Note: the PDK is modified. The flow below ran on ASAP7 with modified .lib files, in which the cells' delays, pin capacitances and power were randomly rescaled. The results are therefore not those of the original ASAP7. The other PDK files (.lef, .gds, wire RC) are unchanged.

$ cat src/rtl/fp_pkg.sv
// fp_pkg: binary32 field view, constants and sequencer state for fp_op_sequencer
package fp_pkg;
  typedef struct packed {
    logic       sign;
    logic [7:0] exp;
    logic [22:0] mant;
  } fp32_t;
  typedef enum logic {IDLE, WAIT} seq_state_t;
  localparam logic [7:0] EXP_MAX = 8'hFF;
  localparam logic [31:0] QNAN = 32'h7FC00000;
  function automatic logic is_nan(input fp32_t x);
    return x.exp == EXP_MAX && x.mant != '0;
  endfunction
  function automatic logic is_zero(input fp32_t x);
    return {x.exp, x.mant} == '0;
  endfunction
endpackage

$ cat src/rtl/fp_sync_fifo.sv
// fp_sync_fifo: synchronous FIFO with occupancy count and head read straight from the storage registers
module fp_sync_fifo #(
  parameter int WIDTH = 64,
  parameter int DEPTH = 4
) (
  input  logic                   clk,
  input  logic                   reset,
  input  logic                   push,
  input  logic                   pop,
  input  logic [WIDTH-1:0]       din,
  output logic [WIDTH-1:0]       dout,
  output logic                   full,
  output logic                   empty,
  output logic [$clog2(DEPTH):0] count
);
  localparam int AW = $clog2(DEPTH);
  logic [WIDTH-1:0] mem [DEPTH];
  logic [AW-1:0] wp, rp;
  always_ff @(posedge clk)
    if (push) mem[wp] <= din;
  always_ff @(posedge clk) begin
    if (reset) begin
      wp <= '0;
      rp <= '0;
      count <= '0;
    end else begin
      if (push) wp <= wp + AW'(1);
      if (pop) rp <= rp + AW'(1);
      count <= count + (AW+1)'(push) - (AW+1)'(pop);
    end
  end
  assign dout = mem[rp];
  assign full = count == (AW+1)'(DEPTH);
  assign empty = count == '0;
endmodule

$ cat src/rtl/fp_op_sequencer.sv
// fp_op_sequencer: buffers binary32 operand pairs and issues them one at a time to an FP unit, returning results in order.
// Define FP_SPECIAL_BYPASS_EN to resolve NaN/zero operand pairs locally without occupying the unit.
module fp_op_sequencer
  import fp_pkg::*;
#(
  parameter int DEPTH = 4,
  parameter int TIMEOUT = 64
) (
  input  logic                   clk,
  input  logic                   reset,
  input  logic                   in_valid,
  output logic                   in_ready,
  input  logic [31:0]            in_A,
  input  logic [31:0]            in_B,
  output logic [31:0]            A,
  output logic [31:0]            B,
  output logic                   start,
  input  logic                   ready,
  input  logic                   busy,
  input  logic [31:0]            Y,
  output logic                   out_valid,
  input  logic                   out_ready,
  output logic [31:0]            out_Y,
  output logic [$clog2(DEPTH):0] count,
  output logic                   timeout_err
);
  localparam int TW = $clog2(TIMEOUT + 1);
  seq_state_t state, state_nx;
  logic [63:0] head;
  logic full, empty, pop, issue, bypass, tmo, slot_free;
  logic [31:0] a_q, b_q, byp_y;
  logic [TW-1:0] wait_cnt;
  fp_sync_fifo #(.WIDTH(64), .DEPTH(DEPTH)) u_fifo (
    .clk(clk),
    .reset(reset),
    .push(in_valid && !full),
    .pop(pop),
    .din({in_A, in_B}),
    .dout(head),
    .full(full),
    .empty(empty),
    .count(count)
  );
  assign in_ready = !full;
  assign slot_free = !out_valid || out_ready;
`ifdef FP_SPECIAL_BYPASS_EN
  fp32_t ha, hb;
  assign ha = head[63:32];
  assign hb = head[31:0];
  assign bypass = state == IDLE && !empty && slot_free &&
                  (is_nan(ha) || is_nan(hb) || is_zero(ha) || is_zero(hb));
  assign byp_y = (is_nan(ha) || is_nan(hb)) ? QNAN :
                 (is_zero(ha) && is_zero(hb)) ? {ha.sign & hb.sign, 31'b0} :
                 is_zero(ha) ? hb : ha;
`else
  assign bypass = 1'b0;
  assign byp_y = '0;
`endif
  always_ff @(posedge clk)
    state <= reset ? IDLE : state_nx;
  always_comb begin
    state_nx = issue ? WAIT : (state == WAIT && (ready || tmo)) ? IDLE : state;
  end
  // A/B come straight from the FIFO head during the issue cycle, then from the hold registers
  always_comb begin
    issue = state == IDLE && !empty && !busy && slot_free && !bypass;
    start = issue;
    pop = issue || bypass;
    tmo = state == WAIT && !ready && wait_cnt == TW'(TIMEOUT - 1);
    A = issue ? head[63:32] : a_q;
    B = issue ? head[31:0] : b_q;
  end
  always_ff @(posedge clk) begin
    if (reset) begin
      a_q <= '0;
      b_q <= '0;
      wait_cnt <= '0;
      out_Y <= '0;
      out_valid <= 1'b0;
      timeout_err <= 1'b0;
    end else begin
      if (issue) begin
        a_q <= head[63:32];
        b_q <= head[31:0];
      end
      wait_cnt <= issue ? '0 : state == WAIT ? wait_cnt + TW'(1) : wait_cnt;
      if (state == WAIT && ready) begin
        out_Y <= Y;
        out_valid <= 1'b1;
      end else if (tmo) begin
        out_Y <= QNAN;
        out_valid <= 1'b1;
        timeout_err <= 1'b1;
      end else if (bypass) begin
        out_Y <= byp_y;
        out_valid <= 1'b1;
      end else if (out_ready) begin
        out_valid <= 1'b0;
      end
    end
  end
endmodule

$ cat config.mk
export PLATFORM = asap7
export DESIGN_NAME = fp_op_sequencer
export DESIGN_NICKNAME = d
export VERILOG_FILES = /design/src/rtl/fp_pkg.sv /design/src/rtl/fp_sync_fifo.sv /design/src/rtl/fp_op_sequencer.sv
export SDC_FILE = /design/constraint.sdc
export NUM_CORES = 1
export LEC_CHECK = 0
export BC_NLDM_LIB_FILES = /design/modified/asap7sc7p5t_AO_RVT_FF_nldm_211120.lib /design/modified/asap7sc7p5t_INVBUF_RVT_FF_nldm_220122.lib /design/modified/asap7sc7p5t_OA_RVT_FF_nldm_211120.lib /design/modified/asap7sc7p5t_SIMPLE_RVT_FF_nldm_211120.lib /design/modified/asap7sc7p5t_SEQ_RVT_FF_nldm_220123.lib
export BUFFER_PORTS_ARGS = -buffer_cell BUFx2_ASAP7_75t_R
export CORE_ASPECT_RATIO = 2
export CORE_MARGIN = 1
export CORE_UTILIZATION = 50
export CORNER = BC
export CTS_BUF_LIST = BUFx4_ASAP7_75t_R
export DETAILED_ROUTE_END_ITERATION = 7
export PLACE_DENSITY = 0.71
export SETUP_SLACK_MARGIN = 20.0
export SYNTH_ARGS = -nofsm -noshare
export SYNTH_HDL_FRONTEND = slang
export SYNTH_HIERARCHICAL = 1
export SYNTH_MINIMUM_KEEP_SIZE = 0
export SYNTH_SLANG_ARGS = --single-unit
$ cat constraint.sdc
# times in ps, capacitances in fF
create_clock -name clk -period 520 [get_ports clk]
set_input_delay 104 -clock clk [delete_from_list [all_inputs] [get_ports clk]]
set_output_delay 104 -clock clk [all_outputs]
set_load 5 [all_outputs]
$ cat asap7_excerpts/config.mk
# Excerpt of asap7/config.mk
# The design's config.mk overrides what is set with ?=.
export DONT_USE_CELLS          = *x1p*_ASAP7* *xp*_ASAP7*
export DONT_USE_CELLS          += SDF* ICG*
export MIN_ROUTING_LAYER       ?= M2
export MIN_CLK_ROUTING_LAYER   ?= M4
export MAX_ROUTING_LAYER       ?= M7
$ cat asap7_excerpts/tech.lef
# Excerpt of asap7/lef/asap7_tech_1x_201209.lef
LAYER M1
  TYPE ROUTING ;
  DIRECTION VERTICAL ;
  PITCH 0.036 ;
  WIDTH 0.018 ;
END M1
LAYER M2
  TYPE ROUTING ;
  DIRECTION HORIZONTAL ;
  WIDTH 0.018 ;
  PITCH 0.045 0.036 ;
END M2
LAYER M3
  TYPE ROUTING ;
  DIRECTION VERTICAL ;
  PITCH 0.036 ;
  WIDTH 0.018 ;
END M3
LAYER M4
  TYPE ROUTING ;
  DIRECTION HORIZONTAL ;
  PITCH 0.048 ;
  WIDTH 0.024 ;
END M4
LAYER M5
  TYPE ROUTING ;
  DIRECTION VERTICAL ;
  PITCH 0.048 ;
  WIDTH 0.024 ;
END M5
LAYER M6
  TYPE ROUTING ;
  DIRECTION HORIZONTAL ;
  PITCH 0.064 ;
  WIDTH 0.032 ;
END M6
LAYER M7
  TYPE ROUTING ;
  DIRECTION VERTICAL ;
  PITCH 0.064 ;
  WIDTH 0.032 ;
  TYPE ROUTING ;
  DIRECTION VERTICAL ;
END M7
# Excerpt of asap7/lef/asap7sc7p5t_28_R_1x_220121a.lef
SITE asap7sc7p5t
  CLASS CORE ;
  SIZE 0.054 BY 0.270 ;
END asap7sc7p5t
$ cat asap7_excerpts/setRC.tcl
# Excerpt of asap7/setRC.tcl
# kohm/um and fF/um, for estimates until the routed wires are extracted.
set_layer_rc -layer M2 -resistance 4.62311E-02 -capacitance 1.84542E-01
set_layer_rc -layer M3 -resistance 3.63251E-02 -capacitance 1.53955E-01
set_layer_rc -layer M4 -resistance 2.03083E-02 -capacitance 1.89434E-01
set_layer_rc -layer M5 -resistance 1.93005E-02 -capacitance 1.71593E-01
set_layer_rc -layer M6 -resistance 1.18619E-02 -capacitance 1.76146E-01
set_layer_rc -layer M7 -resistance 1.25311E-02 -capacitance 1.47030E-01
set_wire_rc -signal -resistance 3.23151E-02 -capacitance 1.73323E-01
set_wire_rc -clock -resistance 5.13971E-02 -capacitance 1.44549E-01
$ cat asap7_excerpts/modified/cells.lib
/* modified .lib (not the original values) */
/* An excerpt, not the whole library; the values are the modified ones that the flow read. It holds,
   for a selection of cell families, the type with the most instances after synthesis (run 1). Some
   cells of the worst setup path after layout (run 1) are included. Some of that path's arcs have
   their delay table, with only the index points near the path's slews and loads. Where several
   tables fit an arc's edges, the slowest sets its delay; tables that set no delay on this path are
   left out. Further tables are examples, with their first few index points only. All files have the
   units and conditions of the first. Other cells, attributes and tables are omitted. */
/* /design/modified/asap7sc7p5t_AO_RVT_FF_nldm_211120.lib (modified) */
library (asap7sc7p5t_AO_RVT_FF_nldm_211120) {
  delay_model : table_lookup;
  capacitive_load_unit (1,ff);
  leakage_power_unit : "1pW";
  time_unit : "1ps";
  voltage_unit : "1V";
  input_threshold_pct_fall : 50;
  input_threshold_pct_rise : 50;
  nom_voltage : 0.77;
  output_threshold_pct_fall : 50;
  output_threshold_pct_rise : 50;
  slew_lower_threshold_pct_fall : 10;
  slew_lower_threshold_pct_rise : 10;
  slew_upper_threshold_pct_fall : 90;
  slew_upper_threshold_pct_rise : 90;
  lu_table_template (delay_template_7x7_x1) {
    variable_1 : input_net_transition;
    variable_2 : total_output_net_capacitance;
  }
  power_lut_template (power_template_7x7_x1) {
    variable_1 : input_transition_time;
    variable_2 : total_output_net_capacitance;
  }
  cell (AO21x1_ASAP7_75t_R) {
    area : 0.08748;
    leakage_power () {
      value : 57.4106;
    }
    pin (Y) {
      direction : output;
      function : "(A1 * A2) + (B)";
      max_capacitance : 46.08;
      internal_power () {
        related_pin : "B";
        when : "(!A1 * !A2)";
        rise_power (power_template_7x7_x1) {
          index_1 ("5, 10, 20");
          index_2 ("0.72, 1.44");
          values ( \
            "0.173143, 0.181288", \
            "0.164829, 0.171532", \
            "0.159961, 0.166037" \
          );
        }
      }
    }
    pin (A1) {
      direction : input;
      capacitance : 0.551807;
    }
    pin (A2) {
      direction : input;
      capacitance : 0.564414;
    }
    pin (B) {
      direction : input;
      capacitance : 0.564672;
    }
  }
  cell (AOI21x1_ASAP7_75t_R) {
    area : 0.11664;
    pin (Y) {
      direction : output;
      function : "(!A1 * !B) + (!A2 * !B)";
      max_capacitance : 23.04;
      timing () {
        related_pin : "B";
        timing_sense : negative_unate;
        timing_type : combinational;
        when : "(A1 * !A2)";
        cell_fall (delay_template_7x7_x1) {
          index_1 ("5, 10, 20, 40");
          index_2 ("0.72, 1.44");
          values ( \
            "4.4745, 5.63691", \
            "5.58023, 6.98496", \
            "7.03222, 8.85241", \
            "8.91631, 11.3155" \
          );
        }
      }
    }
    pin (A1) {
      direction : input;
      capacitance : 1.10341;
    }
    pin (A2) {
      direction : input;
      capacitance : 0.969895;
    }
    pin (B) {
      direction : input;
      capacitance : 1.10504;
    }
  }
}
/* /design/modified/asap7sc7p5t_INVBUF_RVT_FF_nldm_220122.lib (modified) */
library (asap7sc7p5t_INVBUF_RVT_FF_nldm_211120) {
  lu_table_template (delay_template_7x7_x1) {
    variable_1 : input_net_transition;
    variable_2 : total_output_net_capacitance;
  }
  power_lut_template (power_template_7x7_x1) {
    variable_1 : input_transition_time;
    variable_2 : total_output_net_capacitance;
  }
  cell (BUFx2_ASAP7_75t_R) {
    area : 0.0729;
    leakage_power () {
      value : 56.5361;
    }
    pin (Y) {
      direction : output;
      function : "A";
      max_capacitance : 92.16;
      timing () {
        related_pin : "A";
        timing_sense : positive_unate;
        timing_type : combinational;
        cell_fall (delay_template_7x7_x1) {
          index_1 ("5, 10, 20, 40");
          index_2 ("1.44, 2.88, 5.76");
          values ( \
            "13.5291, 15.7616, 19.6152", \
            "15.1833, 17.4176, 21.2416", \
            "18.3402, 20.5832, 24.41", \
            "23.1422, 25.5159, 29.4732" \
          );
        }
      }
    }
    pin (A) {
      direction : input;
      capacitance : 0.703991;
    }
  }
  cell (INVx1_ASAP7_75t_R) {
    area : 0.04374;
    leakage_power () {
      value : 32.9424;
    }
    pin (Y) {
      direction : output;
      function : "!A";
      max_capacitance : 46.08;
      timing () {
        related_pin : "A";
        timing_sense : negative_unate;
        timing_type : combinational;
        cell_rise (delay_template_7x7_x1) {
          index_1 ("5, 10");
          index_2 ("0.72, 1.44");
          values ( \
            "5.3025, 7.31871", \
            "6.81146, 9.03558" \
          );
        }
      }
      internal_power () {
        related_pin : "A";
        rise_power (power_template_7x7_x1) {
          index_1 ("5, 10, 20");
          index_2 ("0.72, 1.44");
          values ( \
            "0.23261, 0.239567", \
            "0.223963, 0.22815", \
            "0.226984, 0.22862" \
          );
        }
      }
    }
    pin (A) {
      direction : input;
      capacitance : 0.642693;
    }
  }
}
/* /design/modified/asap7sc7p5t_OA_RVT_FF_nldm_211120.lib (modified) */
library (asap7sc7p5t_OA_RVT_FF_nldm_211120) {
  lu_table_template (delay_template_7x7_x1) {
    variable_1 : input_net_transition;
    variable_2 : total_output_net_capacitance;
  }
  cell (OA211x2_ASAP7_75t_R) {
    area : 0.11664;
    pin (Y) {
      direction : output;
      function : "(A1 * B * C) + (A2 * B * C)";
      max_capacitance : 92.16;
      timing () {
        related_pin : "A2";
        timing_sense : positive_unate;
        timing_type : combinational;
        cell_fall (delay_template_7x7_x1) {
          index_1 ("80, 160");
          index_2 ("1.44, 2.88, 5.76");
          values ( \
            "52.4664, 56.2499, 62.3785", \
            "68.169, 72.302, 78.8282" \
          );
        }
      }
    }
    pin (A1) {
      direction : input;
      capacitance : 0.562813;
    }
    pin (A2) {
      direction : input;
      capacitance : 0.593236;
    }
    pin (B) {
      direction : input;
      capacitance : 0.454498;
    }
    pin (C) {
      direction : input;
      capacitance : 0.465151;
    }
  }
  cell (OA21x2_ASAP7_75t_R) {
    area : 0.10206;
    leakage_power () {
      value : 78.1394;
    }
    pin (Y) {
      direction : output;
      function : "(A1 * B) + (A2 * B)";
      max_capacitance : 92.16;
    }
    pin (A1) {
      direction : input;
      capacitance : 0.643091;
    }
    pin (A2) {
      direction : input;
      capacitance : 0.67443;
    }
    pin (B) {
      direction : input;
      capacitance : 0.661774;
    }
  }
}
/* /design/modified/asap7sc7p5t_SIMPLE_RVT_FF_nldm_211120.lib (modified) */
library (asap7sc7p5t_SIMPLE_RVT_FF_nldm_250407) {
  lu_table_template (delay_template_7x7) {
    variable_1 : input_net_transition;
    variable_2 : total_output_net_capacitance;
  }
  cell (AND4x1_ASAP7_75t_R) {
    area : 0.10206;
    cell_leakage_power : 29.2075;
    leakage_power () {
      value : 29.2075;
    }
    pin (Y) {
      direction : output;
      function : "(A * B * C * D)";
      max_capacitance : 46.08;
      timing () {
        related_pin : "B";
        timing_sense : positive_unate;
        timing_type : combinational;
        cell_rise (delay_template_7x7) {
          index_1 ("5, 10, 20");
          index_2 ("1.44, 2.88, 5.76");
          values ( \
            "18.5826, 22.4505, 29.1643", \
            "19.3072, 23.1727, 29.8864", \
            "20.8772, 24.743, 31.4555" \
          );
        }
      }
    }
    pin (A) {
      direction : input;
      capacitance : 0.900898;
    }
    pin (B) {
      direction : input;
      capacitance : 0.840987;
    }
    pin (C) {
      direction : input;
      capacitance : 0.838592;
    }
    pin (D) {
      direction : input;
      capacitance : 0.863177;
    }
  }
  cell (FAx1_ASAP7_75t_R) {
    area : 0.20412;
    cell_leakage_power : 125.07;
    leakage_power () {
      value : 125.07;
    }
    pin (CON) {
      direction : output;
      function : "(!A * !B) + (!A * !CI) + (!B * !CI)";
      max_capacitance : 46.08;
      timing () {
        related_pin : "A";
        timing_sense : negative_unate;
        timing_type : combinational;
        cell_rise (delay_template_7x7) {
          index_1 ("5, 10, 20");
          index_2 ("0.72, 1.44, 2.88");
          values ( \
            "15.0293, 19.0738, 27.0739", \
            "16.4784, 20.5365, 28.5603", \
            "19.1292, 23.1871, 31.2312" \
          );
        }
      }
    }
    pin (SN) {
      direction : output;
      function : "(A * B * !CI) + (A * !B * CI) + (!A * B * CI) + (!A * !B * !CI)";
      max_capacitance : 46.08;
    }
    pin (A) {
      direction : input;
      capacitance : 2.26804;
    }
    pin (B) {
      direction : input;
      capacitance : 2.4886;
    }
    pin (CI) {
      direction : input;
      capacitance : 1.83293;
    }
  }
  cell (NAND2x1_ASAP7_75t_R) {
    area : 0.08748;
    cell_leakage_power : 36.5114;
    leakage_power () {
      value : 36.5114;
    }
    pin (Y) {
      direction : output;
      function : "(!A) + (!B)";
      max_capacitance : 46.08;
      timing () {
        related_pin : "A";
        timing_sense : negative_unate;
        timing_type : combinational;
        cell_rise (delay_template_7x7) {
          index_1 ("5, 10");
          index_2 ("0.72, 1.44");
          values ( \
            "10.0039, 12.5868", \
            "12.1182, 14.7166" \
          );
        }
      }
    }
    pin (A) {
      direction : input;
      capacitance : 1.21925;
    }
    pin (B) {
      direction : input;
      capacitance : 1.22102;
    }
  }
  cell (NOR2x1_ASAP7_75t_R) {
    area : 0.08748;
    cell_leakage_power : 41.7443;
    leakage_power () {
      value : 41.7443;
    }
    pin (Y) {
      direction : output;
      function : "(!A * !B)";
      max_capacitance : 46.08;
      timing () {
        related_pin : "A";
        timing_sense : negative_unate;
        timing_type : combinational;
        cell_rise (delay_template_7x7) {
          index_1 ("5, 10, 20");
          index_2 ("0.72, 1.44, 2.88");
          values ( \
            "5.90341, 7.54702, 10.7617", \
            "6.96379, 8.65986, 11.8906", \
            "8.3299, 10.3521, 13.942" \
          );
        }
      }
    }
    pin (A) {
      direction : input;
      capacitance : 1.35091;
    }
    pin (B) {
      direction : input;
      capacitance : 1.3692;
    }
  }
  cell (OR3x1_ASAP7_75t_R) {
    area : 0.08748;
    cell_leakage_power : 45.1402;
    leakage_power () {
      value : 45.1402;
    }
    pin (Y) {
      direction : output;
      function : "(A) + (B) + (C)";
      max_capacitance : 46.08;
      timing () {
        related_pin : "A";
        timing_sense : positive_unate;
        timing_type : combinational;
        cell_rise (delay_template_7x7) {
          index_1 ("5, 10, 20");
          index_2 ("0.72, 1.44, 2.88");
          values ( \
            "8.18813, 9.8942, 13.092", \
            "9.3416, 11.0498, 14.2537", \
            "10.9172, 12.65, 15.8977" \
          );
        }
      }
    }
    pin (A) {
      direction : input;
      capacitance : 0.797508;
    }
    pin (B) {
      direction : input;
      capacitance : 0.748088;
    }
    pin (C) {
      direction : input;
      capacitance : 0.788447;
    }
  }
  cell (XNOR2x2_ASAP7_75t_R) {
    area : 0.16038;
    cell_leakage_power : 81.8135;
    leakage_power () {
      value : 81.8135;
    }
    pin (Y) {
      direction : output;
      function : "(A * B) + (!A * !B)";
      max_capacitance : 92.16;
      timing () {
        related_pin : "A";
        timing_sense : non_unate;
        timing_type : combinational;
        cell_rise (delay_template_7x7) {
          index_1 ("5, 10");
          index_2 ("1.44, 2.88, 5.76");
          values ( \
            "25.9191, 28.7534, 33.8419", \
            "27.3634, 30.2044, 35.2878" \
          );
        }
      }
    }
    pin (A) {
      direction : input;
      capacitance : 1.20129;
    }
    pin (B) {
      direction : input;
      capacitance : 1.12592;
    }
  }
}
/* /design/modified/asap7sc7p5t_SEQ_RVT_FF_nldm_220123.lib (modified) */
library (asap7sc7p5t_SEQ_RVT_FF_nldm_220123) {
  lu_table_template (delay_template_7x7) {
    variable_1 : input_net_transition;
    variable_2 : total_output_net_capacitance;
  }
  power_lut_template (passive_power_template_7x1) {
    variable_1 : input_transition_time;
  }
  cell (DFFHQNx1_ASAP7_75t_R) {
    area : 0.2916;
    leakage_power () {
      value : 150.698;
    }
    pin (QN) {
      direction : output;
      function : "IQN";
      max_capacitance : 46.08;
    }
    pin (CLK) {
      direction : input;
      capacitance : 0.589871;
      internal_power () {
        when : "(!D * !QN)";
        fall_power (passive_power_template_7x1) {
          index_1 ("5, 10, 20");
          values ( \
            "0.605849, 0.600958, 0.596606" \
          );
        }
      }
    }
    pin (D) {
      direction : input;
      capacitance : 0.702125;
    }
    ff (IQN,IQNN) {
      clocked_on : "CLK";
      next_state : "!D";
    }
  }
  cell (DFFHQNx3_ASAP7_75t_R) {
    area : 0.32076;
    pin (QN) {
      direction : output;
      function : "IQN";
      max_capacitance : 92.16;
      timing () {
        related_pin : "CLK";
        timing_sense : non_unate;
        timing_type : rising_edge;
        cell_fall (delay_template_7x7) {
          index_1 ("10, 20, 40");
          index_2 ("23.04, 46.08, 92.16");
          values ( \
            "63.9355, 81.2144, 112.274", \
            "66.2031, 83.4947, 114.556", \
            "69.4812, 86.7665, 117.829" \
          );
        }
      }
    }
    pin (CLK) {
      direction : input;
      capacitance : 0.590057;
    }
    pin (D) {
      direction : input;
      capacitance : 0.702454;
    }
    ff (IQN,IQNN) {
      clocked_on : "CLK";
      next_state : "!D";
    }
  }
}
Results with the modified .lib:
### Word-level counts from Yosys, hierarchy flattened

Memory sizes are Yosys's and may differ from the RTL's. A register that Yosys moved wholly into a read port is not among the register bits.
Index checks and enable logic that the tools add are counted.

| cells by class | value |
|---|---|
| magnitude comparators | 0 |
| multiplexer cells | 13 |
| add/subtract/negate cells | 5 |
| multiply operators | 0 |
| reductions and logical operators | 21 |
| shifts and indexed selects | 0 |
| eq/ne operators | 2 |
| divide/modulo/power cells | 0 |
| bitwise gates (word level) | 2 |

Operators with widths:

| kind | count |
|---|---|
| $mux W32 | 4 |
| $logic_and A1 B1 Y1 | 8 |
| $add A7 B1 Y7 const B | 1 |
| $eq A7 B6 Y1 const B | 1 |
| $mux W1 | 7 |
| $logic_not A1 Y1 | 5 |
| $add A2 B1 Y2 const B | 2 |
| $mux W2 | 2 |
| $reduce_bool A2 Y1 | 2 |
| $add A3 B1 Y3 | 1 |
| $eq A3 B3 Y1 const B | 1 |
| $logic_not A3 Y1 | 1 |
| $reduce_bool A3 Y1 | 1 |
| $sub A3 B1 Y3 | 1 |
| $logic_or A1 B1 Y1 | 2 |
| $not A1 Y1 | 2 |
| $reduce_and A2 Y1 | 1 |
| $reduce_or A2 Y1 | 1 |

| word-level totals | value |
|---|---|
| register bits | 113 |
| memory bits (writable) | 256 |
| bits in latches | 0 |
| memory bits (read-only) | 0 |
| memories | 1 |

Memory list:

| memory | depth | width | rd ports | clocked after memory_dff | write ports | RTL line | text |
|---|---|---|---|---|---|---|---|
| u_fifo.mem | 4 | 64 | 1 | 1 | 1 | fp_sync_fifo.sv:17 | `logic [WIDTH-1:0] mem [DEPTH];` |

### Logic depth before layout (Yosys ltp)

Gate-level depths: netlist (run 1).

| depth | value |
|---|---|
| word-level depth | 7 |
| gate-level depth with buffers | 12 |

### By module

Netlist (run 1), hierarchy kept.

Modules (own cells, without submodules):

| module | cells an instance | seq. area each (sq um) | times used | area each (sq um) |
|---|---|---|---|---|
| fp_sync_fifo | 1,522 | 77.274 | 1 | 182.454 |
| fp_op_sequencer | 568 | 30.910 | 1 | 77.347 |

### Worst setup path after synthesis (run 1)

No wires, ideal clock.

| path | value |
|---|---|
| path kind | input port to flip-flop |
| start point | in out_ready |
| end point | reg u_fifo.count[2] |
| buffers on the path | 0 |
| arrival | 328.5 ps |
| path slack | 179.1 ps |
| cell stages on the path | 9 |
| data required time | 507.6 ps |
| setup time | 12.4 ps |
| path through | OR2x2 NAND3x2 INVx1 XNOR2x2 NOR2x1 FAx1 XNOR2x2 XNOR2x2 AND2x2 |

| on the way | value |
|---|---|
| word-level cells in the longest chain between the ends | 3 |

Ends and longest elaborated chain:

| item | RTL line | text |
|---|---|---|
| from (decl) | fp_op_sequencer.sv:22 | `input logic out_ready,` |
| $logic_or A1 B1 Y1 | fp_op_sequencer.sv:45 | `assign slot_free = !out_valid \|\| out_ready;` |
| $logic_and A1 B1 Y1 | fp_op_sequencer.sv:66 | `issue = state == IDLE && !empty && !busy && slot_free && !bypass;` |
| net start | fp_op_sequencer.sv:17 | `output logic start,` |
| $sub A3 B1 Y3 | fp_sync_fifo.sv:29 | `count <= count + (AW+1)'(push) - (AW+1)'(pop);` |
| to (signal assigned) | fp_sync_fifo.sv:29 |  |
| to (decl) | fp_sync_fifo.sv:14 | `output logic [$clog2(DEPTH):0] count` |

The timed path passes the listed nets, and every way through them passes these cells.
A chain may end at the register's enable or synchronous reset.

### The excerpt's cells in the synthesized netlist (run 1)

Instances and area:

| cell type | count | area (sq um) |
|---|---|---|
| INVx1 | 375 | 16.402 |
| DFFHQNx1 | 371 | 108.184 |
| AO21x1 | 255 | 22.307 |
| BUFx2 | 157 | 11.445 |
| OA21x2 | 140 | 14.288 |
| AND4x1 | 133 | 13.574 |
| OA211x2 | 87 | 10.148 |
| NAND2x1 | 69 | 6.036 |
| OR3x1 | 69 | 6.036 |
| AOI21x1 | 68 | 7.932 |
| NOR2x1 | 67 | 5.861 |
| XNOR2x2 | 5 | 0.802 |
| FAx1 | 1 | 0.204 |
| types not in the excerpt (22) | 293 | 36.581 |
| all cells | 2,090 | 259.801 |

### Slew, load and delay along the final worst setup path (run 1)

With extracted wires. A load is pins plus wire; the timer also models wire resistance, so a delay can differ from the table's value at that load.

| start of the path | value |
|---|---|
| path kind | flip-flop to output port |
| launch clock arrival | 78.4 ps |

Arc by arc:

| cell type | timing arc | edges | input wire delay (ps) | slew at the input (ps) | fanout | output load (fF) | cell delay (ps) |
|---|---|---|---|---|---|---|---|
| DFFHQNx3 | CLK to QN | rise to fall | 0.0 | 15.5 | 51 | 60.15 | 80.7 |
| BUFx24 | A to Y | fall to fall | 2.5 | 110.0 | 71 | 76.77 | 44.6 |
| OA211x2 | A2 to Y | fall to fall | 39.9 | 128.1 | 1 | 0.67 | 59.8 |
| AO21x1 | B to Y | fall to fall | 0.1 | 17.2 | 1 | 1.07 | 16.0 |
| INVx1 | A to Y | fall to rise | 0.1 | 9.5 | 1 | 1.09 | 7.8 |
| AND4x1 | B to Y | rise to rise | 0.1 | 9.6 | 2 | 2.63 | 22.2 |
| AOI21x1 | B to Y | rise to fall | 0.5 | 19.0 | 1 | 0.75 | 6.9 |
| BUFx2 | A to Y | fall to fall | 0.1 | 19.2 | 1 | 5.10 | 23.1 |

| at the end point | value |
|---|---|
| arrival | 383.1 ps |
| data required time | 416.0 ps |
| path slack | 32.9 ps |

Results with the modified .lib:
==> flow_metrics.tcl, run 1 <==
set metrics [dict create \
    timing.rr.end "u_fifo/mem[1][15]" \
    first_global_vias 17500 \
    drive_above_1_share_pct 27.8 \
    finalClockSkew_ps 6.33 \
    nFillCells 2716 \
    clkTransAtPathRegs_ps 17 \
    slew_headroom_pct 25.7 \
    fin_util_pct 53.5 \
    syn_area_per_cell_um2 0.124 \
    finalCritPeriodShare_pct 93.7 \
    hold_violations 0 \
    dr.pass1.iters 4 \
    reg2regPathDepth 8 \
    cp-start-kind "register" \
    start_util_pct 50.2 \
    path_cells "BUFx24, OA211x2, AO21x1, INVx1, AND4x1, AOI21x1, BUFx2" \
    setup_viol 0 \
    postCtsSetupRepairBufs 0 \
    cts_resized 0 \
    r2r-start "u_fifo/count[2]" \
    grt_overflow 0 \
    worstMarginPinSlew_ps 238 \
    async_flop_share_pct 0 \
    core-area_um2 517 \
    synth_ff_type "DFFHQNx1" \
    crit_required_ps 416 \
    drtAntennaViolNets 0 \
    ys_warn_count 33 \
    cp_top_family "compound AO/OA/AOI/OAI gates" \
    num_antenna_cells 0 \
    crit_path_end_kind "primary output" \
    syn_inst 2090 \
    reg2reg_slack_ps 171 \
    cap_violations 0 \
    wl_m2_um 2210 \
    critPathMaxStageDelay_ps 81 \
    dp_hpwl_um 3540 \
    htree_levels 2 \
    hold_buffers 0 \
    fp.dieW_um 18.1 \
    fin_setup_tns_ps 0 \
    die-area_um2 620 \
    netlist_area_um2 260 \
    rsz0062_at_grt "no" \
    crit_end "B[15]" \
    critical_path_class "reg2out" \
    dr_wl_m4_um 594 \
    cts_max_path_buffers 3 \
    die_y_um 34.2 \
    drtIter0Drc 445 \
    gp_congestion 0.545 \
    syn_nets 2193 \
    slowest_stage "DFFHQNx3" \
    cp.depth 7 \
    area_delta_synth_final_pct 6.38 \
    num-nets-final 2285 \
    wirelength_um 5960 \
    wire_per_inst_um 2.43 \
    io_pins 205 \
    root_buffer "BUFx4" \
    cp_max_fo 71 \
    row_count 119 \
    ir_drop_v 0.00668 \
    synth_cell_type_count 35 \
    cts.sinks 371 \
    hold_path.class "reg2reg" \
    top_layer_used "M5" \
    track_usage_pct 11.2 \
    ys_seq_area_share_pct 41.6 \
    status "complete, no violations" \
    synth-seq-cells 371 \
    critPathBufInv 3 \
    grt_start_max_net_pins 101 \
    powerDensity_mw_per_mm2 19300 \
    portBuffers 204 \
    wl_m3_um 2920 \
    drc 0 \
    numCtsBuffers 52 \
    via_per_inst 7.56 \
    crit_arrival_ps 383 \
    grt_first_pass_wirelength_um 9160 \
    slew_viol_final 0 \
    p_leak_uw 0.123 \
    cts_tree "done" \
    clkLatencyLatePin_ps 81 \
    dr_total_vias 18600 \
    period_needed_ps 487 \
    max_freq_mhz 2050 \
]
synth_stat cells, types with 9 or more instances:
library cell | number | share of area (%)
OR4x1 | 65 | 2.6
AND4x1 | 133 | 5.2
AOI221x1 | 9 | 0.71
AND2x2 | 68 | 2.3
AOI21x1 | 68 | 3.1
NAND2x1 | 69 | 2.3
INVx1 | 375 | 6.3
NOR2x1 | 67 | 2.3
BUFx6f | 15 | 0.84
AOI211x1 | 64 | 4.3
OA211x2 | 87 | 3.9
DFFHQNx1 | 371 | 42
BUFx3 | 16 | 0.54
AO32x1 | 23 | 1.0
OR3x1 | 69 | 2.3
BUFx2 | 157 | 4.4
AO21x1 | 255 | 8.6
OA21x2 | 140 | 5.5
layer usage:
layer / vias up / track usage, %
M3: 1168 / 23.0
M4: 132 / 2.63
M6: 0 / 0
M2: 10000 / 25.8
M7: - / 0
M5: 0 / 3.33
M1: 7257 / -
where the power goes:
part           internal [µW]  switching (µW)  total, µW
Clock                    256             419        675
Sequential              1600             284       1880
Combinational           1450            1320       2770
Total                   3310            2020       5330
cells by family after synthesis:
group | share of synthesized area, %
compound gates | 27.3
xor+xnor | 0.432
fa+ha+maj | 0.0786
buf+inv | 12.8
flops | 41.6
simple gates | 17.7
cell type report:
type,count,area [µm²],area share [%]
tap,238,6.94,2.51
clock buffer,53,5.41,1.96
inverter,377,16.5,5.98
sequential,371,108,39.2
clock inverter,35,1.66,0.601
multi-input combinational,1147,119,42.9
timing repair buffer,233,19.0,6.87
layout by cell type (no fill, tap or decap), drive strengths merged:
cell type,instances
INV,412
DFFHQN,371
BUF,286
AO21,255
OA21,140
AND4,133
OA211,87
NAND2,70
OR3,69
AOI21,68
AND2,68
NOR2,68
OR4,66
AOI211,64
AO32,23
AOI221,9
AND3,7
XNOR2,5
OR2,4
OAI21,4
NAND3,2
XOR2,2
OR5,1
AO22,1
FA,1
through the flow:
stage          worst slack [ps]  cells  total power (µW)  cell area (µm²)  hold slack (ps)
4_1_cts                    53.2   2454              5330              276             29.9
5_1_grt                    23.5   2454              5490              276             29.8
6_report                   32.9   2454              5330              276             29.8
3_5_place_dp                113   2366              4660              269             29.8
2_1_floorplan               179   2090              4310              260             28.7
3_3_place_gp                116   2365              4640              269             29.8
flip-flops by register name, summed over array words and instances, names as in the netlist, named ones only:
signal and flops:
out_valid 1, out_Y 32, u_fifo/count 3, u_fifo/mem 256, u_fifo/rp 2, a_q 32
timeout_err 1, state 1, u_fifo/wp 2, wait_cnt 7, b_q 32
how the worst min path moves through the flow:
stage / end / depth (start not counted) / from
after global placement: timeout_err / 1 / timeout_err
final: timeout_err / 1 / timeout_err
after floorplan: timeout_err / 1 / timeout_err
after CTS: timeout_err / 1 / timeout_err
after detailed placement: timeout_err / 1 / timeout_err
after global routing: out_Y[20] / 2 / Y[20]
(Power assumes the default switching activity.)
==> run 2: changes to the inputs <==
--- a/config.mk
+++ b/config.mk
@@ -11,7 +11,6 @@
 export CORE_MARGIN = 1
 export CORE_UTILIZATION = 50
 export CORNER = BC
-export CTS_BUF_LIST = BUFx4_ASAP7_75t_R
 export DETAILED_ROUTE_END_ITERATION = 7
 export PLACE_DENSITY = 0.71
 export SETUP_SLACK_MARGIN = 20.0
Results with the modified .lib:
==> flow_metrics.tcl, run 2 (synthesis gave the netlist of run 1 again) <==
set metrics [dict create \
    dr_total_vias 18300 \
    cts_resized 0 \
    max_freq_mhz 2090 \
    cts_max_path_buffers 3 \
    htree_levels 1 \
    setup_viol 0 \
    regMostFlops "u_fifo/mem" \
    hold_path.class "reg2reg" \
    status "complete, no violations" \
    rsz0062_at_grt "no" \
    die-area_um2 620 \
    p_leak_uw 0.124 \
    finalClockSkew_ps 9.91 \
    dp_hpwl_um 3540 \
    crit_arrival_ps 375 \
    row_count 119 \
    hold_violations 0 \
    wire_per_inst_um 2.44 \
    final_common_cell "INVx1" \
    track_usage_pct 10.9 \
    fin_setup_tns_ps 0 \
    fin_cells 2394 \
    powerDensity_mw_per_mm2 19400 \
    clkTransAtPathRegs_ps 21 \
    grt_first_pass_wirelength_um 8990 \
    start_util_pct 50.2 \
    period_needed_ps 479 \
    drc 0 \
    finalCritPeriodShare_pct 92.1 \
    cts.sinks 371 \
    nFillCells 2669 \
    grt_start_max_net_pins 101 \
    fp.dieW_um 18.1 \
    critical_path_class "reg2out" \
    top_layer_used "M5" \
    first_global_vias 17000 \
    cp_max_fo 71 \
    portBuffers 204 \
    fin_util_pct 53.3 \
    slowest_stage "DFFHQNx3" \
    dr.pass1.iters 4 \
    io_pins 205 \
    path_cells "BUFx24, OA211x2, AO21x1, INVx1, AND4x1, AOI21x1, BUFx2" \
    slew_viol_final 0 \
    slew_headroom_pct 21.3 \
    worstMarginPinSlew_ps 252 \
    via_per_inst 7.66 \
    cp-start-kind "register" \
    wl_m2_um 2240 \
    drtIter0Drc 443 \
    cts_tree "done" \
    die_y_um 34.2 \
    reg2reg_slack_ps 167 \
    num_antenna_cells 0 \
    critPathMaxStageDelay_ps 81 \
    numCtsBuffers 16 \
    hold_buffers 0 \
    num-nets-final 2249 \
    crit_required_ps 416 \
    root_buffer "BUFx8" \
    setup_slack_ps 41.0 \
    postCtsSetupRepairBufs 0 \
    drive_above_1_share_pct 26.9 \
    wirelength_um 5850 \
    crit_path_end_kind "primary output" \
    drtAntennaViolNets 0 \
    dr_wl_m4_um 550 \
    largest_reg_flops 256 \
    cap_violations 0 \
    grt_overflow 0 \
    gp_congestion 0.545 \
    wl_m3_um 2900 \
    place_ws_ps 113 \
    dp_cells 2366 \
    ir_drop_v 0.00928 \
    area_delta_synth_final_pct 6.11 \
    final_cell_mix "INVx1 (377), DFFHQNx1 (367), AO21x1 (255)" \
    holdWs_ps 29.9 \
    clkLatencyLatePin_ps 73 \
    core-area_um2 517 \
]
-- run 2: path summary, 6_finish.rpt --
path / start / to / cells past startpoint
setup / recovery: register / B[15] / 7
hold / removal: timeout_err / timeout_err / 1
setup reg to reg: u_fifo/count[1] / u_fifo/mem[1][5] / 7
hold reg to reg: timeout_err / timeout_err / 1
-- run 2: final cells by class --
class	instances	area [µm²]	share of cell area, %
Clock buffer	20	5.54	2.01
Clock inverter	8	0.816	0.296
Inverter	377	16.5	6.00
Multi-Input combinational cell	1147	119	43.0
Sequential cell	371	108	39.3
Tap cell	238	6.94	2.52
Timing Repair Buffer	233	19.0	6.89
-- run 2: layer usage --
metal	track usage [%]	vias up
M2	25.9	10100
M5	2.39	0
M3	22.8	1028
M4	2.19	84
M1	-	7161
M7	0	-
M6	0	0
-- run 2: report_power, final --
group          internal [µW]  total (µW)  switching (µW)
logic                   1450        2770            1320
clock network            301         707             406
registers               1590        1880             283
-- run 2: worst max-delay path: cells and delay by family (launching register included) --
kind	cells	cell delay (ps)
buffers and inverters	3	76
flip-flops	1	81
AO/OA/AOI/OAI	3	83
AND/OR/NAND/NOR	1	22
-- run 2: per-stage QoR --
step / total power (µW) / area [µm²]
final: 5350 / 276
after global routing: 5510 / 276
after CTS: 5350 / 276
after detailed placement: 4660 / 269
after global placement: 4640 / 269
after floorplan: 4310 / 260
==> run 3: changes to the inputs <==
==> constraint.sdc (replaced) <==
# times in ps, capacitances in fF
create_clock -name clk -period 525 [get_ports clk]
set_input_delay 105 -clock clk [delete_from_list [all_inputs] [get_ports clk]]
set_output_delay 105 -clock clk [all_outputs]
set_load 5 [all_outputs]
Results with the modified .lib:
==> flow_metrics.tcl, run 3 (synthesis gave the netlist of run 1 again) <==
set metrics [dict create \
    status "complete, no violations" \
    grt_first_pass_wirelength_um 9040 \
    core-area_um2 517 \
    crit_path_end_kind "primary output" \
    cts_max_path_buffers 3 \
    io_pins 205 \
    cp_top_family "compound AO/OA/AOI/OAI gates" \
    max_freq_mhz 1980 \
    globalRoutem2Util_pct 25.7 \
    final_common_cell "INVx1" \
    cts_resized 0 \
    dr.pass1.iters 4 \
    worstMarginPinSlew_ps 315 \
    drtAntennaViolNets 0 \
    root_buffer "BUFx8" \
    numCtsBuffers 17 \
    cap_violations 0 \
    area_delta_synth_final_pct 5.75 \
    track_usage_pct 11.0 \
    clkTransAtPathRegs_ps 20 \
    final_cell_mix "INVx1 (375), DFFHQNx1 (367), AO21x1 (255)" \
    grt_start_max_net_pins 97 \
    num-nets-final 2248 \
    slew_viol_final 0 \
    fin_setup_tns_ps 0 \
    clkLatencyLatePin_ps 73 \
    rsz0062_at_grt "no" \
    p_leak_uw 0.122 \
    finalCritPeriodShare_pct 96.4 \
    ir_drop_v 0.00791 \
    drtIter0Drc 446 \
    gp_congestion 0.551 \
    first_global_vias 17100 \
    fp.dieW_um 18.1 \
    postCtsSetupRepairBufs 0 \
    use_m4_pct 2.05 \
    grt_overflow 0 \
    cts_tree "done" \
    dpl_cell_area_um2 268 \
    crit_required_ps 420 \
    drc 0 \
    nFillCells 2681 \
    critPathMaxStageDelay_ps 87 \
    slew_headroom_pct 1.56 \
    die_y_um 34.2 \
    cp-start-kind "register" \
    drive_above_1_share_pct 27.0 \
    largest_reg_flops 256 \
    hold_buffers 0 \
    dp_hpwl_um 3580 \
    wirelength_um 5840 \
    dr_total_vias 18400 \
    hold_path.class "reg2reg" \
    use_m3_pct 23.2 \
    cts.sinks 371 \
    path_cells "BUFx6f, OA211x2, AO21x1, INVx1, AND4x1, AOI21x1, BUFx2" \
    period_needed_ps 506 \
    htree_levels 1 \
    wire_per_inst_um 2.44 \
    slowest_stage "OA211x2" \
    crit_arrival_ps 401 \
    die-area_um2 620 \
    row_count 119 \
    hold_violations 0 \
    via_per_inst 7.67 \
    finalClockSkew_ps 9.51 \
    regMostFlops "u_fifo/mem" \
    busiest_layer "M2" \
    cp_max_fo 92 \
    critical_path_class "reg2out" \
    powerDensity_mw_per_mm2 19300 \
    setup_viol 0 \
    power.total_uw 5310 \
    critPathBufInv 3 \
    start_util_pct 50.2 \
    num_antenna_cells 0 \
    portBuffers 204 \
    stdcell_area_um2 275 \
]
## run 3: changes by cell type in the layout (fill, tap and decap cells not counted), sizes merged
cell,delta
BUF,-2
INV,+1
## run 3: path summary, 6_finish.rpt
kind               startpoint               to  slack, ps  depth (start not counted)
setup / recovery     register            B[12]         19                          7
hold / removal    timeout_err      timeout_err         30                          1
setup reg to reg        state  u_fifo/count[2]        161                          8
hold reg to reg   timeout_err      timeout_err         30                          1
## run 3: where the power goes
group / total (µW) / switching, µW / internal (µW)
Combinational: 2720 / 1290 / 1430
Clock: 716 / 411 / 305
Sequential: 1870 / 295 / 1580
## run 3: through the flow
stage	utilization [%]	hold WS, ps	instances	setup WS, ps
floorplan	-	28.7	2090	183
global placement	51.9	29.7	2364	142
detailed placement	51.9	30.3	2364	140
CTS	53.1	30.4	2393	80.6
global route	53.1	31.7	2393	60.7
finish	53.1	30.1	2393	18.7
## run 3: final cells by class
cell class	instances	area, µm²	area share [%]
Inverter	377	16.5	6.02
Clock inverter	9	1.06	0.387
Tap cell	238	6.94	2.53
Sequential cell	371	108	39.4
Multi-Input combinational cell	1147	119	43.2
Timing Repair Buffer	231	17.8	6.48
Clock buffer	20	5.54	2.02
## run 3: per-layer routing
metal | up-vias | part of all wire, % | wire, µm
M3 | 1102 | 50 | 2950
M4 | 79 | 9.7 | 564
M2 | 10000 | 37 | 2170
M7 | - | 0 | 0
M6 | 0 | 0 | 0
M1 | 7158 | - | -
M5 | 0 | 2.8 | 165
## run 3: worst reg2reg max path, stage delays in order (launching register included)
cell and delay, ps:
DFFHQNx2 82, NAND3x2 84, INVx1 43, XNOR2x2 39, NOR2x1 12, FAx1 23, XNOR2x2 37, XNOR2x2 26
AND2x2 12
